<file path="src/rtl/axi_master_bridge.sv">
// axi_master_bridge: single-outstanding AXI4 master. It takes one flat
// request from the IF/MEM arbiter, runs it as a single-beat INCR burst on
// AR/R or AW/W/B, and returns a one-cycle tagged response. Write data and
// strobes are moved onto their byte lanes. Read data is right-justified.
module axi_master_bridge #(
    parameter int ID_W = 4
) (
    input  logic            clock,
    input  logic            reset,

    input  logic            req_valid,
    output logic            req_ready,
    input  logic            req_wr,
    input  logic [31:0]     req_addr,
    input  logic [1:0]      req_size,
    input  logic [63:0]     req_wdata,
    input  logic [ID_W-1:0] req_id,

    output logic            resp_valid,
    output logic [ID_W-1:0] resp_id,
    output logic [63:0]     resp_rdata,
    output logic            resp_err,

    output logic            aw_valid,
    input  logic            aw_ready,
    output logic [31:0]     aw_addr,
    output logic [ID_W-1:0] aw_id,
    output logic [7:0]      aw_len,
    output logic [2:0]      aw_size,
    output logic [1:0]      aw_burst,

    output logic            w_valid,
    input  logic            w_ready,
    output logic [63:0]     w_data,
    output logic [7:0]      w_strb,
    output logic            w_last,

    input  logic            b_valid,
    output logic            b_ready,
    input  logic [1:0]      b_resp,
    input  logic [ID_W-1:0] b_id,

    output logic            ar_valid,
    input  logic            ar_ready,
    output logic [31:0]     ar_addr,
    output logic [ID_W-1:0] ar_id,
    output logic [7:0]      ar_len,
    output logic [2:0]      ar_size,
    output logic [1:0]      ar_burst,

    input  logic            r_valid,
    output logic            r_ready,
    input  logic [63:0]     r_data,
    input  logic [1:0]      r_resp,
    input  logic            r_last,
    input  logic [ID_W-1:0] r_id
);

    typedef enum logic [2:0] {IDLE, MIS, AR, R, AW_W, B, RESP} state_t;

    state_t          state;
    state_t          state_next;

    logic [31:0]     addr_q;
    logic [1:0]      size_q;
    logic [ID_W-1:0] id_q;
    logic [63:0]     wdata_q;
    logic [7:0]      wstrb_q;
    logic [63:0]     rdata_q;
    logic            err_q;
    logic            aw_done;
    logic            w_done;

    // With only one transaction ever in flight, the returned IDs and RLAST
    // carry no information, so they are deliberately left unused.
    logic            unused_axi;
    assign unused_axi = ^{b_id, r_id, r_last};

    function automatic logic misaligned(input logic [1:0] size, input logic [2:0] off);
        logic bad;
        bad = 1'b0;
        case (size)
            2'b01:   bad = off[0];
            2'b10:   bad = |off[1:0];
            2'b11:   bad = |off;
            default: bad = 1'b0;
        endcase
        return bad;
    endfunction

    function automatic logic [7:0] strb_base(input logic [1:0] size);
        logic [7:0] s;
        s = 8'h01;
        case (size)
            2'b00:   s = 8'h01;
            2'b01:   s = 8'h03;
            2'b10:   s = 8'h0F;
            default: s = 8'hFF;
        endcase
        return s;
    endfunction

    function automatic logic [63:0] size_mask(input logic [1:0] size);
        logic [63:0] m;
        m = 64'hFF;
        case (size)
            2'b00:   m = 64'h0000_0000_0000_00FF;
            2'b01:   m = 64'h0000_0000_0000_FFFF;
            2'b10:   m = 64'h0000_0000_FFFF_FFFF;
            default: m = 64'hFFFF_FFFF_FFFF_FFFF;
        endcase
        return m;
    endfunction

    // State register; reset abandons any transaction and drops all valids.
    always_ff @(posedge clock) begin
        if (reset) begin
            state <= IDLE;
        end else begin
            state <= state_next;
        end
    end

    // Request latch, lane alignment, handshake tracking and response capture.
    always_ff @(posedge clock) begin
        if (reset) begin
            addr_q  <= '0;
            size_q  <= '0;
            id_q    <= '0;
            wdata_q <= '0;
            wstrb_q <= '0;
            rdata_q <= '0;
            err_q   <= 1'b0;
            aw_done <= 1'b0;
            w_done  <= 1'b0;
        end else begin
            case (state)
                IDLE: begin
                    if (req_valid) begin
                        addr_q  <= req_addr;
                        size_q  <= req_size;
                        id_q    <= req_id;
                        wdata_q <= req_wdata << {req_addr[2:0], 3'b000};
                        wstrb_q <= strb_base(req_size) << req_addr[2:0];
                        rdata_q <= '0;
                        err_q   <= 1'b0;
                        aw_done <= 1'b0;
                        w_done  <= 1'b0;
                    end
                end
                MIS: begin
                    err_q <= 1'b1;
                end
                R: begin
                    if (r_valid) begin
                        rdata_q <= (r_data >> {addr_q[2:0], 3'b000}) & size_mask(size_q);
                        err_q   <= |r_resp;
                    end
                end
                AW_W: begin
                    if (aw_ready) begin
                        aw_done <= 1'b1;
                    end
                    if (w_ready) begin
                        w_done <= 1'b1;
                    end
                end
                B: begin
                    if (b_valid) begin
                        err_q <= |b_resp;
                    end
                end
                default: begin
                end
            endcase
        end
    end

    // Next-state selection and handshake outputs decoded from registered state.
    always_comb begin
        state_next = state;
        req_ready  = 1'b0;
        ar_valid   = 1'b0;
        r_ready    = 1'b0;
        aw_valid   = 1'b0;
        w_valid    = 1'b0;
        b_ready    = 1'b0;
        resp_valid = 1'b0;
        resp_err   = 1'b0;
        case (state)
            IDLE: begin
                req_ready = 1'b1;
                if (req_valid) begin
                    if (misaligned(req_size, req_addr[2:0])) begin
                        state_next = MIS;
                    end else if (req_wr) begin
                        state_next = AW_W;
                    end else begin
                        state_next = AR;
                    end
                end
            end
            MIS: begin
                state_next = RESP;
            end
            AR: begin
                ar_valid = 1'b1;
                if (ar_ready) begin
                    state_next = R;
                end
            end
            R: begin
                r_ready = 1'b1;
                if (r_valid) begin
                    state_next = RESP;
                end
            end
            AW_W: begin
                aw_valid = !aw_done;
                w_valid  = !w_done;
                if ((aw_done || aw_ready) && (w_done || w_ready)) begin
                    state_next = B;
                end
            end
            B: begin
                b_ready = 1'b1;
                if (b_valid) begin
                    state_next = RESP;
                end
            end
            RESP: begin
                resp_valid = 1'b1;
                resp_err   = err_q;
                state_next = IDLE;
            end
            default: begin
                state_next = IDLE;
            end
        endcase
    end

    assign resp_id    = id_q;
    assign resp_rdata = rdata_q;

    assign ar_addr  = addr_q;
    assign ar_id    = id_q;
    assign ar_len   = 8'd0;
    assign ar_size  = {1'b0, size_q};
    assign ar_burst = 2'b01;

    assign aw_addr  = addr_q;
    assign aw_id    = id_q;
    assign aw_len   = 8'd0;
    assign aw_size  = {1'b0, size_q};
    assign aw_burst = 2'b01;

    assign w_data = wdata_q;
    assign w_strb = wstrb_q;
    assign w_last = 1'b1;

endmodule

</file>
<file path="config.mk">
export PLATFORM = ihp-sg13g2
export DESIGN_NAME = axi_master_bridge
export DESIGN_NICKNAME = d
export VERILOG_FILES = /design/src/rtl/axi_master_bridge.sv
export SDC_FILE = /design/constraint.sdc
export NUM_CORES = 1
export LEC_CHECK = 0
export BUFFER_PORTS_ARGS = -buffer_cell sg13g2_buf_4
export CAP_MARGIN = 25
export CORE_MARGIN = 20
export CORE_UTILIZATION = 45
export DETAILED_ROUTE_END_ITERATION = 10
export MAX_ROUTING_LAYER = Metal4
export PLACE_DENSITY = 0.73
export REMOVE_ABC_BUFFERS = 1
export SKIP_LAST_GASP = 1
export SYNTH_ARGS = -nofsm -noshare
export SYNTH_HDL_FRONTEND = slang
export SYNTH_SLANG_ARGS = --single-unit
</file>
<file path="constraint.sdc">
create_clock -name clock -period 2.1 [get_ports clock]
set_input_delay 0.42 -clock clock [delete_from_list [all_inputs] [get_ports clock]]
set_output_delay 0.42 -clock clock [all_outputs]
set_load 0.02 [all_outputs]
</file>
==> results.md, run 1 <==
- Startpoint types: register
- Hold buffers post-CTS: 0
- Achievable frequency: ~580 MHz
- Footprint of the multi-input gates: between 9000 and 10000 sq um
- Worst-Margin Slew: 665 ps
- Worst-path fanout max: 8
- Share of cells above drive strength 1: roughly a quarter
- Pwr dens: about 430 nW/um^2
- Critical Path End Type: primary output
- Final setup margin: 385 ps
- Placer Congestion: ~0.8
- Routed vias/inst: around 5.8
- Max-cap violations: 0
- DP HPWL: ~48 mm
- Post-route cell area: 28400 sq um
- Top FF cell, synth: dfrbpq_1
- Fillcell total: roughly 2100
- Initial antenna violation count: 0
- Antenna Cells: 0
- Well Taps: 0
- Syn. warnings: 1
- Final #Nets: between 1500 and 2000
- WL/cell: between 30 and 40 microns
- Routed WL: 57.8 mm
- Sequential cell area: between 8000 and 9000 sq um
- Cell area after synthesis: 19900 sq um
- Cell Area, Placed: approximately 27000 sq um
- Vias: approximately 11000
- IO Port Bufs: roughly 400
- Max-fanout violation count: 1
- Leakage: 1.13 uW
- Die outline width: approximately 250 microns
- Worst path arrival time: 1290 ps
- Post-Syn Instances: approximately 1200
- Post-cts gate resize count: 0
- Library cells used by synthesis: 34
- Failing checks: max-fanout violations
- Die H: between 200 and 300 microns
- Crit-path cells: buf_1, buf_1, buf_4
- # setup viols final: 0
- Final Hold Vio Count: 0
- Worst setup path class: reg2out
- Min Clock Period, post-route: around 1700 ps
- Peak VDD IR: a little under 0.007 V
- Post CTS Setup Buffer Count: 0
- Worst Hold Class: in2reg
- Vias in the first global route: roughly 11000
- Layout Area Growth over Synthesis: 42.6%
- DR iter-0 viols: around 650
- # DRC: 0
- Highest cell delay on the worst timing path: roughly 290 ps
- First-pass DRT Iterations: 5
- Seq/Total Area, Yosys: between 40% and 50%
- Row count: 54
- Max-slew headroom: roughly 73%
- Root Driver: buf_8
- Post-Route Skew: 7.01 ps
- First-pass GRT wire length: about 84 mm
- Clock-pin slew of the registers on the worst-case setup and hold paths: ~30 ps
- Critical path required time: about 1700 ps
- CTS tree: done
- Final Max Slew Viols: 0
- DIE AREA: between 60000 and 70000 sq um
- Status: finished, violations left
- Starting Density: 46.5%
- Post-route ant nets: 0
- Yosys reg bits: 180
- Largest net degree at the start of global routing: 17
- Fin crit share: about four fifths
- Gr usage total: 16.5%
- Cell mode on critical path: buf_1
- CTS Buf Count: 49
- Total grt overflow: 0
- CTS Sinks: 180
- H-tree depth: 5
- # IOs: roughly 440
- Syn_area_per_cell: roughly 17 sq um
- Longest Clk Path Bufs: 3
- Worst-Skew Late Latency: between 300 and 400 ps
- Unrepaired setup endpoints after global routing: no
- Dpl ws: 445 ps
- Core Area: between 40000 and 50000 sq um
- Slowest stage cell, crit path: dfrbpq_1
report_power, final:
group / total [uW] / switching [uW] / internal (uW)
Combinational: 3430 / 1860 / 1570
Clock: 3440 / 1160 / 2280
Sequential: 5440 / 221 / 5220
per-layer routing:
metal / track usage [%] / up-vias / wire length [microns]
Metal5: - / - / 0
Metal3: 20.2 / 252 / 27800
Metal2: 28.1 / 4882 / 28300
Metal1: - / 5386 / -
Metal4: 0.301 / 0 / 1740
cell usage in the layout (no fill, tap or decap), types with 27 or more instances in the layout:
| cell | count |
|---|---|
| nand2_1 | 171 |
| a22oi_1 | 70 |
| buf_4 | 403 |
| nor2_1 | 47 |
| a21o_1 | 27 |
| and2_1 | 45 |
| a21oi_1 | 144 |
| mux4_1 | 72 |
| buf_8 | 33 |
| buf_1 | 139 |
| dfrbpq_1 | 180 |
| nand3_1 | 27 |
| o21ai_1 | 94 |
| mux2_1 | 32 |
| tiehi | 183 |
per-stage QoR:
stage	setup TNS (ps)	hold slack [ps]	power (uW)	utilization, %	std cells
2_1_floorplan	-16850	278	7320	-	1187
3_3_place_gp	0	276	8820	62.6	1739
3_5_place_dp	0	279	8880	62.6	1739
4_1_cts	0	188	12300	66.3	1800
5_1_grt	0	185	12800	66.3	1800
6_report	0	216	12300	66.3	1800
path summary, 6_finish.rpt:
check | end | slack, ps | startpoint | depth (start not counted)
worst max register to register | err_q | 530 | state[0] | 6
worst min register to register | resp_rdata[24] | 280 | resp_rdata[24] | 2
worst max-delay path | aw_addr[2] | 390 | ar_addr[2] | 3
worst min-delay path | ar_addr[6] | 220 | req_addr[6] | 3
logic make-up (layout without fill, tap and decap cells):
family                 Yosys count  in the layout  share of synthesized area, %
other                            2            203                        0.0730
AO/OA/AOI/OAI                  338            338                          16.6
buffers and inverters          185            625                          7.89
flip-flops                     180            180                          44.3
multiplexers                   104            104                          16.7
AND/OR/NAND/NOR                350            350                          14.4
flip-flops by register name (all words and copies together), names as in the netlist:
signal and cells:
aw_done 1, resp_rdata 64, ar_addr 32, w_done 1, ar_id 4, size_q 2
w_data 64, state 3, err_q 1, w_strb 8
final cells by class:
class                   instances  share of cell area (%)
multi-input cells             792                    33.5
flip-flops and latches        180                    31.1
repair buffers                552                    24.5
clock buffers                  49                    5.30
tie cells                     203                    5.19
inverters                      12                   0.237
clock inverters                12                   0.230
critical path: cells and delay by family (launching register included):
family	cells	cell delay, ps
buffers and inverters	3	630
DFF	1	290
cell usage after synthesis, types with 27 or more instances:
master	n	share of area, %
a21o_1	27	1.7
a21oi_1	144	6.6
a22oi_1	70	3.8
and2_1	45	2.1
buf_1	116	4.2
buf_2	39	1.8
dfrbpq_1	180	44
mux2_1	32	2.9
mux4_1	72	14
nand2_1	171	6.2
nand3_1	27	1.2
nor2_1	47	1.7
o21ai_1	94	4.3
No activity file was read; power rests on OpenSTA's default activity.
==> run 2: changes to the inputs <==
- ABC_AREA: unset -> 1
- PLACE_DENSITY: 0.73 -> 0.72
- clock period: 2.1 -> 1.7 ns (I/O delays scaled with it)
==> results.md, run 2 <==
- Crit-path cells: buf_2, buf_1, buf_1, buf_4
- CTS Sinks: 180 (unchanged)
- Final Max Slew Viols: 0 (unchanged)
- Peak VDD IR: 0.0277 V (+310%)
- Cell area after synthesis: 21100 sq um (+6.3%)
- Starting Density: 46.1% (-0.32 points)
- Post-synth top area share: 41.7% (-2.6 points)
- Comb power frac: 35.9% (+8.0 points)
- Top FF cell, synth: dfrbpq_1
- # setup viols final: 0 (unchanged)
- Routed vias/inst: 5.35 (-8.4%)
- Simple logic cell fraction of the synthesized area: 27.1% (+13 points)
- Antenna Cells: 0 (unchanged)
- Total power: 18700 uW (+52%)
- Sequential share of power: 41.5% (-2.7 points)
- Worst path arrival time: 1210 ps (-80 ps)
- # IOs: 435 (unchanged)
- Worst-Margin Slew: 479 ps (-186 ps)
- Vias in the first global route: 12800 (+15%)
- Placed Cells: 2250 (+29%)
- Ranking of synthesized cells by area: dfrbpq_1, nand2_1, a21oi_1
- Critical Path End Type: primary output
- Placer Congestion: 0.765 (-3.4%)
- Sequential cell area: 8820 sq um (about the same)
- DIE AREA: 65900 sq um (+5.3%)
- Row count: 56 (+3.7%)
- Worst setup path class: reg2out
- Post-route ant nets: 0 (unchanged)
- Clock share of power: 22.7% (-5.3 points)
- Achievable frequency: between 600 and 700 MHz
- Min Clock Period, post-route: between 1500 and 2000 ps
- Multiplexer area fraction after synthesis: 0.601% (-16 points)
- Hold_ws: 155 ps (-61.4 ps)
- Max-fanout violation count: 1 (unchanged)
- Top-count cell post-synth: nand2_1
- H-tree depth: 5 (unchanged)
- P_sw: 5820 uW (+79%)
- Root Driver: buf_8
- Fin crit share: approximately nine tenths
- Well Taps: 0 (unchanged)
- Die H: 257 microns (+2.6%)
- Longest Clk Path Bufs: 3 (unchanged)
- Largest net degree at the start of global routing: 17 (unchanged)
- Synth area leader: dfrbpq_1
- Routed wl Metal3: 28.9 mm (+4.3%)
- # DRC: 0 (unchanged)
- IO Port Bufs: 402 (unchanged)
- Worst-Skew Late Latency: 370 ps (about the same)
- First-pass GRT wire length: 91.1 mm (+8.1%)
- Max-cap violations: 0 (unchanged)
- Layout Area Growth over Synthesis: 41.6%
- Share of cells above drive strength 1: 24.4% (-1.8 points)
- Worst Hold Class: in2reg
- Compound-gate portion of the synthesized area: 19.7% (+3.1 points)
- CTS Buf Count: 49 (unchanged)
- DP HPWL: 50.6 mm (+4.5%)
- Failing checks: max-fanout violations
- Startpoint types: register
- Syn. warnings: 1 (unchanged)
- Highest cell delay on the worst timing path: 250 ps (-40 ps)
- Synth top cells by count: nand2_1, a21oi_1, o21ai_1
- Layout Cells excl Fill: 2311 (+28%)
- Fillcell total: 2446 (+18%)
- WL Metal2: 30.1 mm (+6.3%)
- Most frequent cells in the layout: buf_4, nand2_1, o21ai_1, a21oi_1, tiehi
- Leakage: 1.20 uW (+6.1%)
- Yosys reg bits: 180 (unchanged)
- CTS tree: done
- Metal4 WL post-DR: 1.64 mm (-5.7%)
- Unrepaired setup endpoints after global routing: no
- Cell mode on critical path: buf_1
- Initial antenna violation count: 0 (unchanged)
- Commonest non-fill, non-tap cell in the layout: buf_4
- Routed WL: 60.7 mm (+5.0%)
- Status: finished, violations left
- Library cells used by synthesis: 32 (-5.9%)
- Die outline width: 257 microns (+2.6%)
- Core Area: 45800 sq um (+7.0%)
- Seq/Total Area, Yosys: 41.7% (-2.6 points)
- Worst-path fanout max: 8 (unchanged)
- Int Power: 12900 uW (+42%)
- Gr usage total: 16.6% (+0.049 points)
- Clock-pin slew of the registers on the worst-case setup and hold paths: 30 ps (about the same)
- Syn_area_per_cell: 12.9 sq um (-25%)
- Switching part of the total power: 31.1% (+4.7 points)
- Cell Area, Placed: 28400 sq um (+5.9%)
- Total grt overflow: 0 (unchanged)
- Post-route cell area: 30000 sq um (+5.6%)
- Slowest stage cell, crit path: dfrbpq_2
- Post-Syn Instances: 1634 (+41%)
- Max-slew headroom: 80.9% (+7.4 points)
- Largest family of logic cells by synthesized area: simple AND/OR/NAND/NOR gates
- Vias: 12400 (+18%)
- First-pass DRT Iterations: 5 (unchanged)
- Xor/xnor share of the synthesized area: 0% (unchanged)
- Critical path required time: 1360 ps (-320 ps)
- DR iter-0 viols: 601 (-8.0%)
- Final #Nets: 2489 (+26%)
- Final Hold Vio Count: 0 (unchanged)
- Footprint of the multi-input gates: 10000 sq um (+5.8%)
- Pwr dens: 624 nW/um^2 (+44%)
- Post-Route Skew: 6.91 ps (-0.0992 ps)
- WL/cell: 26.3 microns (-18%)
==> run 2: final timing paths <==
path                    from        endpoint  slack, ps  depth (start not counted)
setup / recovery  ar_addr[0]      aw_addr[0]        150                          4
hold / removal         reset      w_data[44]        150                          2
setup reg to reg    state[2]  resp_rdata[39]        160                          9
hold reg to reg    w_strb[3]       w_strb[3]        300                          2
==> run 2: area by class of cell <==
type	instances	area share, %
Clock inverter	12	0.218
Clock buffer	49	5.02
Inverter	100	1.96
Timing Repair Buffer	602	24.9
Tie cell	203	4.92
Sequential cell	180	29.4
Multi-Input combinational cell	1165	33.5
==> run 2: cells by family after synthesis <==
family / after synthesis
other: 2
AOI/OAI and AO/OA: 436
DFF: 180
muxes: 7
buffers and inverters: 287
and+or+nand+nor: 722
==> run 2: power groups by stage <==
stage | Clock [uW] | Sequential, uW | Combinational, uW
finish | 4240 | 7760 | 6710
global route | 4500 | 7850 | 7320
CTS | 4310 | 7770 | 6720
detailed placement | 0 | 7810 | 6690
global placement | 0 | 7790 | 6610
floorplan | 0 | 8330 | 2730
==> run 2: per-stage QoR <==
step                      setup TNS, ps  worst slack [ps]  util, %
after floorplan                 -222240             -2000        -
after global placement                0               203     61.9
after detailed placement              0               171     61.9
after CTS                             0              16.3     65.3
after global routing                  0              42.0     65.4
final                                 0               149     65.4
==> run 2: worst max-delay path: cells and delay by family (launching register included) <==
kind / cells / cell delay, ps
buffers and inverters: 4 / 600
DFF: 1 / 250
==> run 2: per-layer routing <==
metal | up-vias | part of all wire (%) | GRT usage [%]
Metal3 | 270 | 48 | 20.4
Metal5 | - | 0 | -
Metal1 | 6541 | - | -
Metal4 | 0 | 2.7 | 0.212
Metal2 | 5562 | 50 | 28.0
==> run 2: what timing repair did <==
item / CTS / global route
resized for setup: 1 / 2
setup buffers: 0 / 0
endpoints found under the setup margin: 2 / 4
hold buffers: 0 / 0
==> run 3: changes to the inputs <==
--- a/config.mk
+++ b/config.mk
@@ -9,3 +9,3 @@
 export BUFFER_PORTS_ARGS = -buffer_cell sg13g2_buf_4
-export CAP_MARGIN = 25
+export CAP_MARGIN = 20
 export CORE_MARGIN = 20
==> constraint.sdc (replaced) <==
create_clock -name clock -period 1.7 [get_ports clock]
set_input_delay 0.17 -clock clock [delete_from_list [all_inputs] [get_ports clock]]
set_output_delay 0.17 -clock clock [all_outputs]
set_load 0.02 [all_outputs]
==> results.md, run 3 (same netlist as run 2, synthesis figures left out) <==
- Max-fanout violation count: 1 (unchanged)
- Dpl ws: -41.6 ps (-213 ps)
- Pwr dens: 617 nW/um^2 (-1.2%)
- Fillcell total: 2363 (-3.4%)
- Status: finished, violations left
- Routed vias/inst: 5.45 (+1.8%)
- Placer Congestion: 0.763 (-0.33%)
- Clock share of power: 22.5% (-0.2 points)
- Share of cells above drive strength 1: 23.7% (-0.71 points)
- Most frequent cells in the layout: buf_4, nand2_1, o21ai_1, a21oi_1, tiehi
- Leakage: 1.18 uW (-1.3%)
- WL/cell: 26.5 microns (+0.88%)
- First-pass DRT Iterations: 4 (-1)
- Gr usage total: 16.9% (+0.33 points)
- Failing checks: max-fanout violations
- Crit-path cells: nor3_2, inv_1, nand2_1, nor2b_1, buf_8, buf_8, buf_2, buf_2, o21ai_1, a21oi_1
- Antenna Cells: 0 (unchanged)
- Setup TNS: 0 ps (unchanged)
- HP Start: req_wdata[0]
- Unrepaired setup endpoints after global routing: no
- Highest cell delay on the worst timing path: 260 ps (about the same)
- # DRC: 0 (unchanged)
- Total grt overflow: 0 (unchanged)
- Metal3 Track Usage GR: 20.4% (unchanged)
- CTS Sinks: 180 (unchanged)
- CTS tree: done
- Worst Hold Class: in2reg
- # setup viols final: 0 (unchanged)
- Largest net degree at the start of global routing: 17 (unchanged)
- Critical path required time: 1930 ps (+570 ps)
- Startpoint types: register
- Int Power: 12900 uW (+0.53%)
- Vias in the first global route: 13200 (+3.2%)
- Worst-Skew Late Latency: 370 ps (about the same)
- Post CTS Setup Buffer Count: 0 (unchanged)
- P_sw: 5910 uW (+1.5%)
- Comb power frac: 36.2% (+0.3 points)
- Launch point of the worst path: state[2]
- CTS Buf Count: 49 (unchanged)
- Commonest non-fill, non-tap cell in the layout: buf_4
- Hold_ws: 22.5 ps (-132 ps)
- First-pass GRT wire length: 93.3 mm (+2.4%)
- DP HPWL: 51.1 mm (+0.91%)
- Vias: 12800 (+3.5%)
- Final Hold Vio Count: 0 (unchanged)
- Worst-path fanout max: 8 (unchanged)
- H-tree depth: 5 (unchanged)
- Final #Nets: 2529 (+1.6%)
- Reg-to-Reg Start: state[2]
- Row count: 56 (unchanged)
- Die H: 257 microns (unchanged)
- Root Driver: buf_8
- Die outline width: 257 microns (unchanged)
- Layer with the highest usage: Metal2
- Core Area: 45800 sq um (unchanged)
- Sequential share of power: 41.3% (-0.2 points)
- # IOs: 435 (unchanged)
- Metal4 Use GR: 0.205% (-0.0066 points)
- Max-slew headroom: 88.1% (+7.2 points)
- Max-cap violations: 0 (unchanged)
- Placed Cells: 2248 (-0.089%)
- Achievable frequency: 652 MHz (+1.1%)
- Post-route ant nets: 0 (unchanged)
- Longest Clk Path Bufs: 3 (unchanged)
- Final Max Slew Viols: 0 (unchanged)
- Well Taps: 0 (unchanged)
- Slowest stage cell, crit path: dfrbpq_2
- Switching part of the total power: 31.3% (+0.20 points)
- Grt Metal2 use: 29.1% (+1.1 points)
- Worst setup path class: reg2reg
- Post-Route Skew: 9.21 ps (+2.30 ps)
- Min Clock Period, post-route: 1530 ps (-17.4 ps)
- DIE AREA: 65900 sq um (unchanged)
- Critical Path End Type: register
- Final setup margin: 166 ps (+17.4 ps)
- Peak VDD IR: 0.0172 V (-38%)
- IO Port Bufs: 402 (unchanged)
- DR iter-0 viols: 670 (+11%)
- Initial antenna violation count: 0 (unchanged)
- Fin crit share: 90.2% (-1.0 points)
- Routed WL: 62.3 mm (+2.6%)
- Worst path arrival time: 1770 ps (+560 ps)
- Starting Density: 46.1% (unchanged)
- Post-layout util: 66.7% (+1.3 points)
- Layout Cells excl Fill: 2351 (+1.7%)
- Clock-pin slew of the registers on the worst-case setup and hold paths: 30 ps (about the same)
- Worst-Margin Slew: 298 ps (-181 ps)
- Layout Area Growth over Synthesis: 44.5%
==> run 3: cell types whose count changed in the layout (fill, tap and decap cells not counted), sizes merged <==
cell,change
buf,-2
dlygate4sd3,+42
==> run 3: worst paths after layout <==
path	end	slack (ps)	depth (start not counted)
max	resp_rdata[32]	170	10
min reg2reg	w_strb[3]	290	2
min	w_data[0]	20	3
max reg2reg	resp_rdata[32]	170	10
==> run 3: what timing repair did <==
| item | in CTS | in global routing |
|---|---|---|
| hold buffers | 41 | 1 |
| endpoints found under the setup margin | 9 | 19 |
| resized for setup | 3 | 1 |
| hold endpoints to repair | 41 | 1 |
==> run 3: final cells by class <==
cell class	count	area (sq um)	area share, %
multi-input combinational	1165	10000	32.8
sequential	180	8820	28.9
timing repair buffer	642	8080	26.4
clock buffer	49	1500	4.92
tie	203	1470	4.82
inverter	100	588	1.92
clock inverter	12	65.3	0.214
==> run 3: critical path, delay by kind of cell (launching register included) <==
family | cells | cell delay, ps
AND/OR/NAND/NOR | 3 | 370
AO/OA/AOI/OAI | 2 | 170
buffers and inverters | 5 | 570
flip-flops | 1 | 260
==> run 3: power by group through the flow <==
stage          Clock (uW)  Combinational (uW)  Sequential [uW]
6_report             4240                6830             7790
4_1_cts              4280                6810             7790
3_3_place_gp            0                6610             7810
3_5_place_dp            0                6700             7830
5_1_grt              4460                7430             7870
2_1_floorplan           0                2730             8330
==> run 3: metal layers <==
| layer | share of wire [%] | wire length, microns | vias to the layer above |
|---|---|---|---|
| Metal4 | 3.1 | 1920 | 0 |
| Metal5 | 0 | 0 | - |
| Metal2 | 50 | 31100 | 5897 |
| Metal1 | - | - | 6617 |
| Metal3 | 47 | 29300 | 295 |
==> run 3: stage by stage <==
stage | total power (uW) | instance area (sq um)
2_1_floorplan | 11100 | 20900
6_report | 18900 | 30600
3_3_place_gp | 14400 | 28300
3_5_place_dp | 14500 | 28300
5_1_grt | 19800 | 30600
4_1_cts | 18900 | 30500
